`src/rtl/gate_direction_sequencer_pkg.sv`:
```
// Shared types for the gate direction sequencer: FSM state encoding and
// the counter-width helper used by the sensor debouncers.
package gate_pkg;

    typedef enum logic [2:0] {
        IDLE     = 3'd0,
        IN_A     = 3'd1,
        IN_AB    = 3'd2,
        IN_B     = 3'd3,
        OUT_B    = 3'd4,
        OUT_BA   = 3'd5,
        OUT_A    = 3'd6,
        WAIT_CLR = 3'd7
    } state_t;

    localparam int DWELL_W = 16;

    // A single-cycle debounce still needs a 1-bit counter to keep widths legal.
    function automatic int deb_cnt_w(input int n);
        return (n < 2) ? 1 : $clog2(n);
    endfunction

endpackage

```
`src/rtl/gate_direction_sequencer_if.sv`:
```
// Sensor/status inputs and request pulses between the gate sequencer and
// the occupancy block.
interface gate_direction_sequencer_if;
    import gate_pkg::*;

    logic   sens_a;
    logic   sens_b;
    logic   full;
    logic   empty;
    logic   alarm;
    logic   entry_pulse;
    logic   exit_pulse;
    logic   deny_pulse;
    logic   fault_pulse;
    logic   busy;
    state_t state;

    modport master (
        output sens_a, sens_b, full, empty, alarm,
        input  entry_pulse, exit_pulse, deny_pulse, fault_pulse, busy, state
    );

    modport slave (
        input  sens_a, sens_b, full, empty, alarm,
        output entry_pulse, exit_pulse, deny_pulse, fault_pulse, busy, state
    );

endinterface

```
`src/rtl/gate_direction_sequencer_sensor_debounce.sv`:
```
// One beam sensor: 2-flop synchronizer followed by a stability counter that
// only lets the debounced level follow after DEBOUNCE_CYCLES matching samples.
module sensor_debounce
    import gate_pkg::*;
#(
    parameter int DEBOUNCE_CYCLES = 4
) (
    input  logic clk,
    input  logic clear,
    input  logic raw,
    output logic deb
);
    localparam int CW = deb_cnt_w(DEBOUNCE_CYCLES);

    logic [1:0]    sync;
    logic [CW-1:0] cnt;

    always_ff @(posedge clk) begin
        if (clear) begin
            sync <= '0;
            cnt  <= '0;
            deb  <= 1'b0;
        end else begin
            sync <= {sync[0], raw};
            // Any sample agreeing with the current level restarts the count.
            if (sync[1] == deb) begin
                cnt <= '0;
            end else if (cnt == CW'(DEBOUNCE_CYCLES - 1)) begin
                deb <= sync[1];
                cnt <= '0;
            end else begin
                cnt <= cnt + 1'b1;
            end
        end
    end

endmodule

```
`src/rtl/gate_direction_sequencer.sv`:
```
// Gate direction sequencer: debounces the outer (A) and inner (B) beams and
// turns complete crossings into single-cycle entry/exit/deny/fault pulses.
module gate_direction_sequencer
    import gate_pkg::*;
#(
    parameter int DEBOUNCE_CYCLES = 4,
    parameter int TIMEOUT_CYCLES  = 1000
) (
    input logic                        clk,
    input logic                        clear,
    gate_direction_sequencer_if.slave  bus
);
    logic [1:0] raw;
    logic [1:0] deb;
    logic       a;
    logic       b;

    assign raw = {bus.sens_b, bus.sens_a};

    generate
        for (genvar i = 0; i < 2; i++) begin : g_deb
            sensor_debounce #(.DEBOUNCE_CYCLES(DEBOUNCE_CYCLES)) u_deb (
                .clk   (clk),
                .clear (clear),
                .raw   (raw[i]),
                .deb   (deb[i])
            );
        end
    endgenerate

    assign a = deb[0];
    assign b = deb[1];

    state_t             state;
    state_t             state_nxt;
    logic [DWELL_W-1:0] dwell;
    logic               timeout;
    logic               done_in;
    logic               done_out;
    logic               entry_d;
    logic               exit_d;
    logic               deny_d;
    logic               fault_d;
    logic               entry_q;
    logic               exit_q;
    logic               deny_q;
    logic               fault_q;

    assign timeout = (state inside {IN_A, IN_AB, IN_B, OUT_B, OUT_BA, OUT_A}) &&
                     (dwell == DWELL_W'(TIMEOUT_CYCLES - 1));

    always_comb begin
        state_nxt = state;
        done_in   = 1'b0;
        done_out  = 1'b0;
        fault_d   = 1'b0;
        entry_d   = 1'b0;
        exit_d    = 1'b0;
        deny_d    = 1'b0;
        case (state)
            IDLE: case ({a, b})
                2'b10:   state_nxt = IN_A;
                2'b01:   state_nxt = OUT_B;
                2'b11:   begin state_nxt = WAIT_CLR; fault_d = 1'b1; end
                default: ;
            endcase
            IN_A: case ({a, b})
                2'b11:   state_nxt = IN_AB;
                2'b00:   state_nxt = IDLE;
                2'b01:   begin state_nxt = WAIT_CLR; fault_d = 1'b1; end
                default: ;
            endcase
            IN_AB: case ({a, b})
                2'b01:   state_nxt = IN_B;
                2'b10:   state_nxt = IN_A;
                2'b00:   begin state_nxt = IDLE; fault_d = 1'b1; end
                default: ;
            endcase
            IN_B: case ({a, b})
                2'b00:   begin state_nxt = IDLE; done_in = 1'b1; end
                2'b11:   state_nxt = IN_AB;
                2'b10:   begin state_nxt = WAIT_CLR; fault_d = 1'b1; end
                default: ;
            endcase
            OUT_B: case ({a, b})
                2'b11:   state_nxt = OUT_BA;
                2'b00:   state_nxt = IDLE;
                2'b10:   begin state_nxt = WAIT_CLR; fault_d = 1'b1; end
                default: ;
            endcase
            OUT_BA: case ({a, b})
                2'b10:   state_nxt = OUT_A;
                2'b01:   state_nxt = OUT_B;
                2'b00:   begin state_nxt = IDLE; fault_d = 1'b1; end
                default: ;
            endcase
            OUT_A: case ({a, b})
                2'b00:   begin state_nxt = IDLE; done_out = 1'b1; end
                2'b11:   state_nxt = OUT_BA;
                2'b01:   begin state_nxt = WAIT_CLR; fault_d = 1'b1; end
                default: ;
            endcase
            WAIT_CLR: if (!a && !b) state_nxt = IDLE;
            default:  state_nxt = IDLE;
        endcase

        // A real transition wins over a timeout landing on the same cycle.
        if (timeout && state_nxt == state) begin
            state_nxt = WAIT_CLR;
            fault_d   = 1'b1;
        end

        if (done_in) begin
            if (bus.full || bus.alarm) deny_d  = 1'b1;
            else                       entry_d = 1'b1;
        end
        if (done_out) begin
            if (bus.empty) deny_d = 1'b1;
            else           exit_d = 1'b1;
        end
    end

    always_ff @(posedge clk) begin
        if (clear) begin
            state   <= IDLE;
            dwell   <= '0;
            entry_q <= 1'b0;
            exit_q  <= 1'b0;
            deny_q  <= 1'b0;
            fault_q <= 1'b0;
        end else begin
            state   <= state_nxt;
            entry_q <= entry_d;
            exit_q  <= exit_d;
            deny_q  <= deny_d;
            fault_q <= fault_d;
            if (state_nxt != state)  dwell <= '0;
            else if (dwell != '1)    dwell <= dwell + 1'b1;
        end
    end

    assign bus.entry_pulse = entry_q;
    assign bus.exit_pulse  = exit_q;
    assign bus.deny_pulse  = deny_q;
    assign bus.fault_pulse = fault_q;
    assign bus.busy        = (state != IDLE);
    assign bus.state       = state;

endmodule

```
`src/flat_wrapper.sv`:
```
// flat-port wrapper written by rule: the top's interface ports become plain ports
module gate_direction_sequencer_flat import gate_pkg::*;
#(
    parameter int DEBOUNCE_CYCLES = 4,
    parameter int TIMEOUT_CYCLES  = 1000
)
  (clk, clear, bus_sens_a, bus_sens_b, bus_full, bus_empty, bus_alarm, bus_entry_pulse, bus_exit_pulse, bus_deny_pulse, bus_fault_pulse, bus_busy, bus_state);
  gate_direction_sequencer_if bus_i ();
  input logic clk;
  input logic clear;
  input wire logic [$bits(bus_i.sens_a)-1:0] bus_sens_a;
  input wire logic [$bits(bus_i.sens_b)-1:0] bus_sens_b;
  input wire logic [$bits(bus_i.full)-1:0] bus_full;
  input wire logic [$bits(bus_i.empty)-1:0] bus_empty;
  input wire logic [$bits(bus_i.alarm)-1:0] bus_alarm;
  output wire logic [$bits(bus_i.entry_pulse)-1:0] bus_entry_pulse;
  output wire logic [$bits(bus_i.exit_pulse)-1:0] bus_exit_pulse;
  output wire logic [$bits(bus_i.deny_pulse)-1:0] bus_deny_pulse;
  output wire logic [$bits(bus_i.fault_pulse)-1:0] bus_fault_pulse;
  output wire logic [$bits(bus_i.busy)-1:0] bus_busy;
  output wire logic [$bits(bus_i.state)-1:0] bus_state;
  assign bus_i.sens_a = bus_sens_a;
  assign bus_i.sens_b = bus_sens_b;
  assign bus_i.full = bus_full;
  assign bus_i.empty = bus_empty;
  assign bus_i.alarm = bus_alarm;
  assign bus_entry_pulse = bus_i.entry_pulse;
  assign bus_exit_pulse = bus_i.exit_pulse;
  assign bus_deny_pulse = bus_i.deny_pulse;
  assign bus_fault_pulse = bus_i.fault_pulse;
  assign bus_busy = bus_i.busy;
  assign bus_state = bus_i.state;
  gate_direction_sequencer #(.DEBOUNCE_CYCLES(DEBOUNCE_CYCLES), .TIMEOUT_CYCLES(TIMEOUT_CYCLES)) u_core (.clk(clk), .clear(clear), .bus(bus_i));
endmodule
```
`config.mk`:
```
export PLATFORM = asap7
export DESIGN_NAME = gate_direction_sequencer_flat
export DESIGN_NICKNAME = d
export VERILOG_FILES = /design/src/rtl/gate_direction_sequencer_pkg.sv /design/src/rtl/gate_direction_sequencer_if.sv /design/src/rtl/gate_direction_sequencer_sensor_debounce.sv /design/src/rtl/gate_direction_sequencer.sv /design/src/flat_wrapper.sv
export SDC_FILE = /design/constraint.sdc
export NUM_CORES = 1
export LEC_CHECK = 0
export BUFFER_PORTS_ARGS = -buffer_cell BUFx4_ASAP7_75t_R
export CAP_MARGIN = 20
export CORE_ASPECT_RATIO = 1.5
export CORE_UTILIZATION = 57
export CORNER = TC
export DETAILED_ROUTE_END_ITERATION = 6
export MAX_ROUTING_LAYER = M5
export PLACE_DENSITY = 0.78
export SLEW_MARGIN = 20
export SYNTH_ARGS = -nofsm -noshare
export SYNTH_HDL_FRONTEND = slang
export SYNTH_SLANG_ARGS = --single-unit
```
`constraint.sdc`:
```
# times in ps, capacitances in fF
create_clock -name clk -period 360 [get_ports clk]
set_input_delay 54 -clock clk [delete_from_list [all_inputs] [get_ports clk]]
set_output_delay 54 -clock clk [all_outputs]
set_load 5 [all_outputs]
```
==> results of run 1 <==
-- state kept, by name, indices dropped and copies added, names as in the netlist --
signal	cells
u_core.bus.exit_pulse	1
u_core.g_deb.u_deb.cnt	4
u_core.g_deb.u_deb.sync	4
u_core.bus.deny_pulse	1
u_core.bus.state	3
u_core.g_deb.u_deb.deb	2
u_core.bus.fault_pulse	1
u_core.dwell	16
u_core.bus.entry_pulse	1
-- per-stage QoR --
step                      instances  total power, mW
after detailed placement        284            0.124
after global placement          284            0.123
after global routing            292            0.210
after CTS                       292            0.207
final                           292            0.206
after floorplan                 212            0.121
-- final timing paths --
path	to	cells after the start	startpoint
max	u_core.dwell[3]	6	u_core.bus.state[2]
min	u_core.bus.exit_pulse	2	bus_empty
max reg2reg	u_core.dwell[3]	6	u_core.bus.state[2]
min reg2reg	u_core.g_deb[0].u_deb.sync[1]	1	u_core.g_deb[0].u_deb.sync[0]
-- kinds of logic (layout without fill, tap and decap cells) --
kind of cell              Yosys count  after routing  share of synthesized area, %
AOI/OAI and AO/OA                  43             43                          17.4
xor gates and xnor gates            9              9                          5.15
buffers and inverters              30             48                          6.91
DFF                                33             33                          34.3
and+or+nand+nor                    97             97                          36.2
-- cell type report --
class	instances	area, sq um	share of cell area, %
multi-input combinational	149	16.5	51.8
tap	62	1.81	5.68
timing repair buffer	20	1.95	6.14
sequential	33	9.62	30.2
inverter	20	0.962	3.02
clock inverter	1	0.0729	0.229
clock buffer	7	0.919	2.89
-- cell usage in the layout (no fill, tap or decap), drive strengths merged, types with 6 or more instances in the layout --
| cell | n |
|---|---|
| AND2 | 12 |
| AND3 | 17 |
| AO21 | 12 |
| BUF | 27 |
| DFFHQN | 33 |
| INV | 21 |
| NAND2 | 12 |
| NOR2 | 15 |
| OA21 | 8 |
| OA211 | 7 |
| OR2 | 6 |
| OR3 | 18 |
| XOR2 | 8 |
-- worst max-delay path, stage by stage, from the launching register on --
cell and delay, ps:
DFFHQNx1 98, OR3x1 48, AND5x2 34, AO32x1 34
AO222x2 46, NAND2x2 20, AND4x1 35
-- power by group --
| part | switching (mW) | internal (mW) | leakage [nW] |
|---|---|---|---|
| Clock | 0.0389 | 0.0478 | 1.27 |
| Combinational | 0.00392 | 0.00427 | 23.4 |
| Sequential | 0.00152 | 0.109 | 7.27 |
| Total | 0.0444 | 0.161 | 31.9 |
-- layer usage --
layer  GRT usage, %  vias up  part of all wire [%]
M5             2.18        0                   1.5
M7                -        -                     0
M3             16.8       78                    56
M1                -      777                     -
M6                -        0                     0
M2             14.3     1035                    36
M4             2.09        8                   6.5
==> results.py, run 1 <==
metrics = {
    "finish": {
        "utilization_pct": 67.1,
        "drive_gt1_share_pct": 37.0,
        "n_antenna_cell": 0,
        "fill_cells": 230,
        "area_growth_pct": 13.5,
        "nets": 236,
        "postLayoutCellArea_sq_um": 31.8,
    },
    "setup_path": {
        "crit_required_ps": 398,
        "path_max_fanout": 12,
        "critical_path.endpoint_type": "flip-flop",
        "start_kind": "flip-flop",
        "arrival_ps": 369,
        "rrSetupSlack_ps": 29,
        "worstSetupPathType": "reg2reg",
    },
    "sta": {
        "clock.fmax_ghz": 3.03,
        "slew-limit-headroom_pct": 65.9,
        "fin_worst_skew_ps": 4.89,
        "setup_tns_ps": 0,
        "min_period_ps": 331,
        "finalWorstSetupSlack_ps": 29.5,
        "rsz0062_at_grt": "no",
        "hold_violations": 0,
        "worst_pin_slew_ps": 109,
        "finalMaxSlewViolations": 0,
        "setup_viol": 0,
        "whs_ps": 14.0,
        "min_period_over_period_pct": 91.8,
    },
    "logic_synthesis": {
        "yosys.area.top_type": "DFFHQNx1",
        "async_flop_share_pct": 0,
        "synth.area.top_cells": "DFFHQNx1 (34%), OR3x1 (5.6%), NOR2x1 (4.7%)",
        "synth_area_per_cell_sq_um": 0.132,
        "ys_types": 38,
        "synth.most_common_cell": "DFFHQNx1",
        "yosysWarnings": 1,
        "synth_common_cells": "DFFHQNx1 (33), OR3x1 (18), INVx1 (17), NOR2x1 (15), AO21x1 (12)",
        "yosys.area.top_type_share_pct": 34.3,
        "synth_seq_cells": 33,
        "yosysSeqAreaShare_pct": 34.3,
        "syn_area_sq_um": 28.1,
        "synth_cells": 212,
        "ys.flop_type": "DFFHQNx1",
        "syn_nets": 219,
    },
    "floorplanning": {
        "io_pins": 15,
        "die-area_sq_um": 81.8,
        "coreArea_sq_um": 47.5,
        "die_width_um": 7.73,
        "initial_utilization_pct": 59.1,
        "core.rowCount": 31,
        "die_y_um": 10.6,
    },
    "placement": {
        "io_buffers": 14,
        "gp_congestion": 0.528,
        "pre_cts_slack_ps": 34.5,
        "place_area_sq_um": 30.8,
        "place.detailed.hpwl_um": 363,
    },
    "clock_tree": {
        "h-tree-depth": 2,
        "clk_path_buf_depth": 2,
        "cts-root-buf": "BUFx2",
        "clock_latency_ps": 52,
        "hold_buffers": 0,
        "postCtsSetupBuffers": 0,
        "numCtsBuffers": 5,
        "cts_resized": 0,
        "clock_sinks": 33,
        "cts.clk_slew.worst_paths_ps": 34,
        "tritoncts": "done",
    },
    "power": {
        "power_density_nw_per_um2": 6460,
        "vdd_ir_drop_max_mv": 3.91,
        "p_leak_nw": 31.9,
    },
    "route": {
        "drc": 0,
        "wl_per_cell_um": 1.63,
        "via_per_inst": 6.50,
        "wl_m2_um": 171,
        "routed-wl-m4_um": 31,
        "vias": 1898,
        "first_pass_iters": 3,
        "drt-initial-drc-count": 68,
        "wl_m3_um": 266,
        "routed_wl_um": 477,
        "antenna_left": 0,
    },
    "global_route": {
        "grt_overflow": 0,
        "grt_max_degree": 17,
        "grt_pass1_vias": 1826,
        "grt_usage_pct": 9.59,
        "grt_pass1_wl_um": 786,
    },
    "min_path": {
        "holdCritPathClass": "in2reg",
    },
    "run": {
        "drv_cap": 0,
    },
    "status": {
        "outcome": "finished, final reports clean",
    },
}
No activity file was read; power rests on OpenSTA's default activity.
==> run 2: changes to the inputs <==
--- a/config.mk
+++ b/config.mk
@@ -7,12 +7,14 @@
 export LEC_CHECK = 0
 export BUFFER_PORTS_ARGS = -buffer_cell BUFx4_ASAP7_75t_R
 export CAP_MARGIN = 20
+export CELL_PAD_IN_SITES_DETAIL_PLACEMENT = 2
+export CELL_PAD_IN_SITES_GLOBAL_PLACEMENT = 2
 export CORE_ASPECT_RATIO = 1.5
-export CORE_UTILIZATION = 57
+export CORE_UTILIZATION = 40
 export CORNER = TC
 export DETAILED_ROUTE_END_ITERATION = 6
 export MAX_ROUTING_LAYER = M5
-export PLACE_DENSITY = 0.78
+export PLACE_DENSITY_LB_ADDON = 0.1
 export SLEW_MARGIN = 20
 export SYNTH_ARGS = -nofsm -noshare
 export SYNTH_HDL_FRONTEND = slang
==> results.py, run 2 (synthesized netlist as in run 1, its figures left out) <==
metrics = {
    "clock_tree": {
        "cts_resized": 0,
        "clock_sinks": 33,
        "cts.clk_slew.worst_paths_ps": 31,
        "tritoncts": "done",
        "h-tree-depth": 2,
        "numCtsBuffers": 5,
        "clock_latency_ps": 51,
        "cts-root-buf": "BUFx2",
        "postCtsSetupBuffers": 0,
        "clk_path_buf_depth": 2,
        "hold_buffers": 0,
    },
    "finish": {
        "largest_reg_flops": 16,
        "postLayoutCellArea_sq_um": 31.8,
        "regMostFlops": "u_core.dwell",
        "largestRegisters": "u_core.dwell: 16 flops, u_core.g_deb.u_deb.cnt: 4 flops, u_core.g_deb.u_deb.sync: 4 flops",
        "drive_gt1_share_pct": 37.0,
        "fill_cells": 450,
        "nets": 237,
        "area_growth_pct": 13.5,
        "layout_commonest_cell": "DFFHQNx1",
        "n_antenna_cell": 0,
        "layout_common_cells": "DFFHQNx1 (33), OR3x1 (18), INVx1 (17)",
    },
    "route": {
        "highest_layer": "M5",
        "wl_m2_um": 213,
        "drc": 0,
        "via_per_inst": 6.27,
        "wl_m3_um": 336,
        "first_pass_iters": 3,
        "wl_per_cell_um": 1.89,
        "drt-initial-drc-count": 11,
        "routed-wl-m4_um": 11,
        "routed_wl_um": 576,
        "antenna_left": 0,
        "vias": 1907,
    },
    "setup_path": {
        "worstSetupPathType": "reg2reg",
        "arrival_ps": 371,
        "critical_path.endpoint_type": "flip-flop",
        "crit_required_ps": 398,
        "start_kind": "flip-flop",
        "path_max_fanout": 16,
    },
    "floorplanning": {
        "die_width_um": 8.84,
        "coreArea_sq_um": 68.0,
        "die-area_sq_um": 108,
        "core.rowCount": 37,
        "io_pins": 15,
        "die_y_um": 12.3,
        "initial_utilization_pct": 41.3,
    },
    "sta": {
        "fin_worst_skew_ps": 4.47,
        "min_period_over_period_pct": 92.3,
        "hold_violations": 0,
        "setup_tns_ps": 0,
        "slew-limit-headroom_pct": 68.3,
        "worst_pin_slew_ps": 101,
        "setup_viol": 0,
        "rsz0062_at_grt": "no",
        "finalMaxSlewViolations": 0,
        "clock.fmax_ghz": 3.01,
        "whs_ps": 17.3,
        "min_period_ps": 332,
        "finalWorstSetupSlack_ps": 27.7,
    },
    "power": {
        "vdd_ir_drop_max_mv": 1.79,
        "p_leak_nw": 31.4,
        "total_power_uw": 177,
        "power_density_nw_per_um2": 5550,
    },
    "run": {
        "drv_cap": 0,
    },
    "placement": {
        "pre_cts_slack_ps": 30.2,
        "io_buffers": 14,
        "place.detailed.hpwl_um": 440,
        "place_area_sq_um": 31.3,
        "gp_congestion": 0.634,
    },
    "global_route": {
        "grt_max_degree": 17,
        "grt_overflow": 0,
        "grt_pass1_wl_um": 940,
        "grt_usage_pct": 8.90,
        "grt_pass1_vias": 1987,
    },
    "status": {
        "outcome": "finished, final reports clean",
    },
    "min_path": {
        "holdCritPathClass": "in2reg",
    },
}
## run 2: worst max-delay path, cell delays in order, from the launching register on
cell      delay, ps
DFFHQNx1         93
INVx3            31
OA211x2          48
AO21x1           23
AO221x1          34
AOI21x1          14
BUFx3            34
AND4x1           37
## run 2: layout make-up
cell class	instances	area, sq um	area share [%]
multi-input cells	149	16.5	51.8
flip-flops and latches	33	9.62	30.2
well taps	74	2.16	6.78
repair buffers	21	2.04	6.41
inverters	20	0.962	3.02
clock buffers	7	0.554	1.74
## run 2: where the power goes
group	switching, mW	total, mW	internal [mW]
sequential	0.00153	0.111	0.109
clock	0.0357	0.0577	0.0220
combinational	0.00401	0.00831	0.00427
total	0.0412	0.177	0.135
## run 2: stage by stage
stage                     instances  util, %
after detailed placement        297     46.0
after CTS                       304     46.8
final                           304     46.8
after global placement          297     46.0
after global routing            304     46.8
after floorplan                 212        -
## run 2: layer usage
| metal | GRT usage [%] | up-vias |
|---|---|---|
| M1 | - | 778 |
| M2 | 12.6 | 1081 |
| M3 | 16.5 | 33 |
| M4 | 1.35 | 15 |
| M5 | 2.03 | 0 |
| M6 | - | 0 |
| M7 | - | - |
## run 2: worst paths after layout
kind | start | endpoint | slack, ps | depth (start not counted)
worst max register to register | u_core.bus.state[1] | u_core.dwell[3] | 28 | 7
worst max-delay path | u_core.bus.state[1] | u_core.dwell[3] | 28 | 7
worst min-delay path | bus_empty | u_core.bus.exit_pulse | 17 | 2
worst min register to register | u_core.g_deb[0].u_deb.sync[0] | u_core.g_deb[0].u_deb.sync[1] | 46 | 1
==> run 3: changes to the inputs <==
--- a/config.mk
+++ b/config.mk
@@ -10,6 +10,7 @@
 export CELL_PAD_IN_SITES_DETAIL_PLACEMENT = 2
 export CELL_PAD_IN_SITES_GLOBAL_PLACEMENT = 2
 export CORE_ASPECT_RATIO = 1.5
+export CORE_MARGIN = 1.2
 export CORE_UTILIZATION = 40
 export CORNER = TC
 export DETAILED_ROUTE_END_ITERATION = 6
==> results.py, run 3 (synthesized netlist as in run 1, its figures left out) <==
metrics = {
    "floorplanning": {
        "coreArea_sq_um": 67.4,
        "die_width_um": 9.24,
        "io_pins": 15,
        "die-area_sq_um": 117,
        "die_y_um": 12.7,
        "core.rowCount": 37,
        "initial_utilization_pct": 41.6,
    },
    "clock_tree": {
        "clk_path_buf_depth": 2,
        "cts-root-buf": "BUFx2",
        "clock_sinks": 33,
        "h-tree-depth": 2,
        "clock_latency_ps": 52,
        "numCtsBuffers": 5,
        "cts_resized": 0,
        "postCtsSetupBuffers": 0,
        "hold_buffers": 0,
        "tritoncts": "done",
        "cts.clk_slew.worst_paths_ps": 33,
    },
    "power": {
        "power_density_nw_per_um2": 5660,
        "vdd_ir_drop_max_mv": 1.26,
        "p_sw_uw": 44.0,
        "pwr-share-seq_pct": 61.4,
        "clkPwrFrac_pct": 34.1,
        "combPwrFrac_pct": 4.6,
        "p_leak_nw": 31.5,
        "p_sw_share_pct": 24.4,
        "internal_power_uw": 136,
    },
    "finish": {
        "area_growth_pct": 13.7,
        "regMostFlops": "u_core.dwell",
        "nets": 237,
        "largestRegisters": "u_core.dwell: 16 flops, u_core.g_deb.u_deb.cnt: 4 flops, u_core.g_deb.u_deb.sync: 4 flops",
        "largest_reg_flops": 16,
        "layout_commonest_cell": "DFFHQNx1",
        "layout_common_cells": "DFFHQNx1 (33), OR3x1 (18), INVx1 (17)",
        "n_antenna_cell": 0,
        "drive_gt1_share_pct": 37.2,
    },
    "global_route": {
        "grt_overflow": 0,
        "grt_use_m4_pct": 1.37,
        "grt_pass1_vias": 2043,
        "grt_max_degree": 17,
        "top_usage_layer": "M3",
        "grt_use_m3_pct": 14.5,
        "use_m2_pct": 11.7,
        "grt_pass1_wl_um": 957,
        "grt_usage_pct": 8.06,
    },
    "placement": {
        "io_buffers": 14,
        "place.detailed.hpwl_um": 438,
        "pre_cts_slack_ps": 31.9,
        "gp_congestion": 0.586,
    },
    "setup_path": {
        "crit_required_ps": 399,
        "rrSetupSlack_ps": 30,
        "path_max_fanout": 16,
        "arrival_ps": 369,
        "start_kind": "flip-flop",
        "r2r_start": "u_core.bus.state[1]",
        "worstSetupPathType": "reg2reg",
        "reg2reg_depth": 7,
        "critical_path.endpoint_type": "flip-flop",
        "rr_endpoint": "u_core.dwell[5]",
    },
    "sta": {
        "clock.fmax_ghz": 3.03,
        "slew-limit-headroom_pct": 64.7,
        "min_period_ps": 330,
        "setup_tns_ps": 0,
        "setup_viol": 0,
        "finalWorstSetupSlack_ps": 29.9,
        "hold_violations": 0,
        "finalMaxSlewViolations": 0,
        "fin_worst_skew_ps": 4.30,
        "min_period_over_period_pct": 91.7,
        "rsz0062_at_grt": "no",
        "worst_pin_slew_ps": 113,
    },
    "run": {
        "drv_cap": 0,
    },
    "route": {
        "first_pass_iters": 3,
        "via_per_inst": 6.34,
        "drt-initial-drc-count": 32,
        "wl_per_cell_um": 1.88,
        "vias": 1934,
        "routed_wl_um": 572,
        "antenna_left": 0,
        "drc": 0,
    },
    "min_path": {
        "min_from": "bus_empty",
        "whs_endpoint": "u_core.bus.exit_pulse",
        "worstHoldPathCells": 2,
        "holdCritPathClass": "in2reg",
    },
    "status": {
        "outcome": "finished, final reports clean",
    },
}
run 3: how the worst max path moves through the flow:
stage	endpoint	start	cells past startpoint
2_1_floorplan	u_core.dwell[7]	u_core.bus.state[1]	7
3_3_place_gp	u_core.dwell[9]	u_core.bus.state[1]	7
3_5_place_dp	u_core.dwell[9]	u_core.bus.state[1]	7
4_1_cts	u_core.dwell[5]	u_core.bus.state[1]	7
5_1_grt	u_core.dwell[5]	u_core.bus.state[1]	7
6_report	u_core.dwell[5]	u_core.bus.state[1]	7
run 3: critical path, cell delays in order (launching register included):
cell and delay (ps):
DFFHQNx1 93, INVx3 32, OA211x2 47, AO21x1 22, AO221x1 34, AOI21x1 14
BUFx3 33, AND4x1 36
run 3: area by class of cell:
class	count	area, sq um
multi-input combinational	149	16.5
timing repair buffer	21	2.04
tap	74	2.16
clock inverter	1	0.0729
fill	446	35.5
clock buffer	7	0.554
inverter	20	0.962
sequential	33	9.62
run 3: per-stage QoR:
stage               power [mW]  util (%)  cell area, sq um  hold slack (ps)  cells
floorplan                0.121         -              28.1             48.9    212
finish                   0.180      47.3              31.9             14.1    305
global placement         0.124      46.4              31.3             49.3    297
detailed placement       0.124      46.4              31.3             50.2    297
CTS                      0.181      47.3              31.9             13.7    305
global route             0.185      47.3              31.9             11.3    305
run 3: power by group through the flow:
| stage | clock network [mW] | registers, mW | logic [mW] |
|---|---|---|---|
| after floorplan | 0 | 0.115 | 0.00607 |
| after global placement | 0 | 0.115 | 0.00813 |
| after detailed placement | 0 | 0.116 | 0.00835 |
| after CTS | 0.0623 | 0.111 | 0.00836 |
| after global routing | 0.0658 | 0.111 | 0.00873 |
| final | 0.0615 | 0.111 | 0.00826 |
run 3: per-layer routing:
layer	routed length (um)	share of wire (%)
M4	21	3.7
M3	321	56
M7	0	0
M6	0	0
M5	17	3.0
M2	211	37
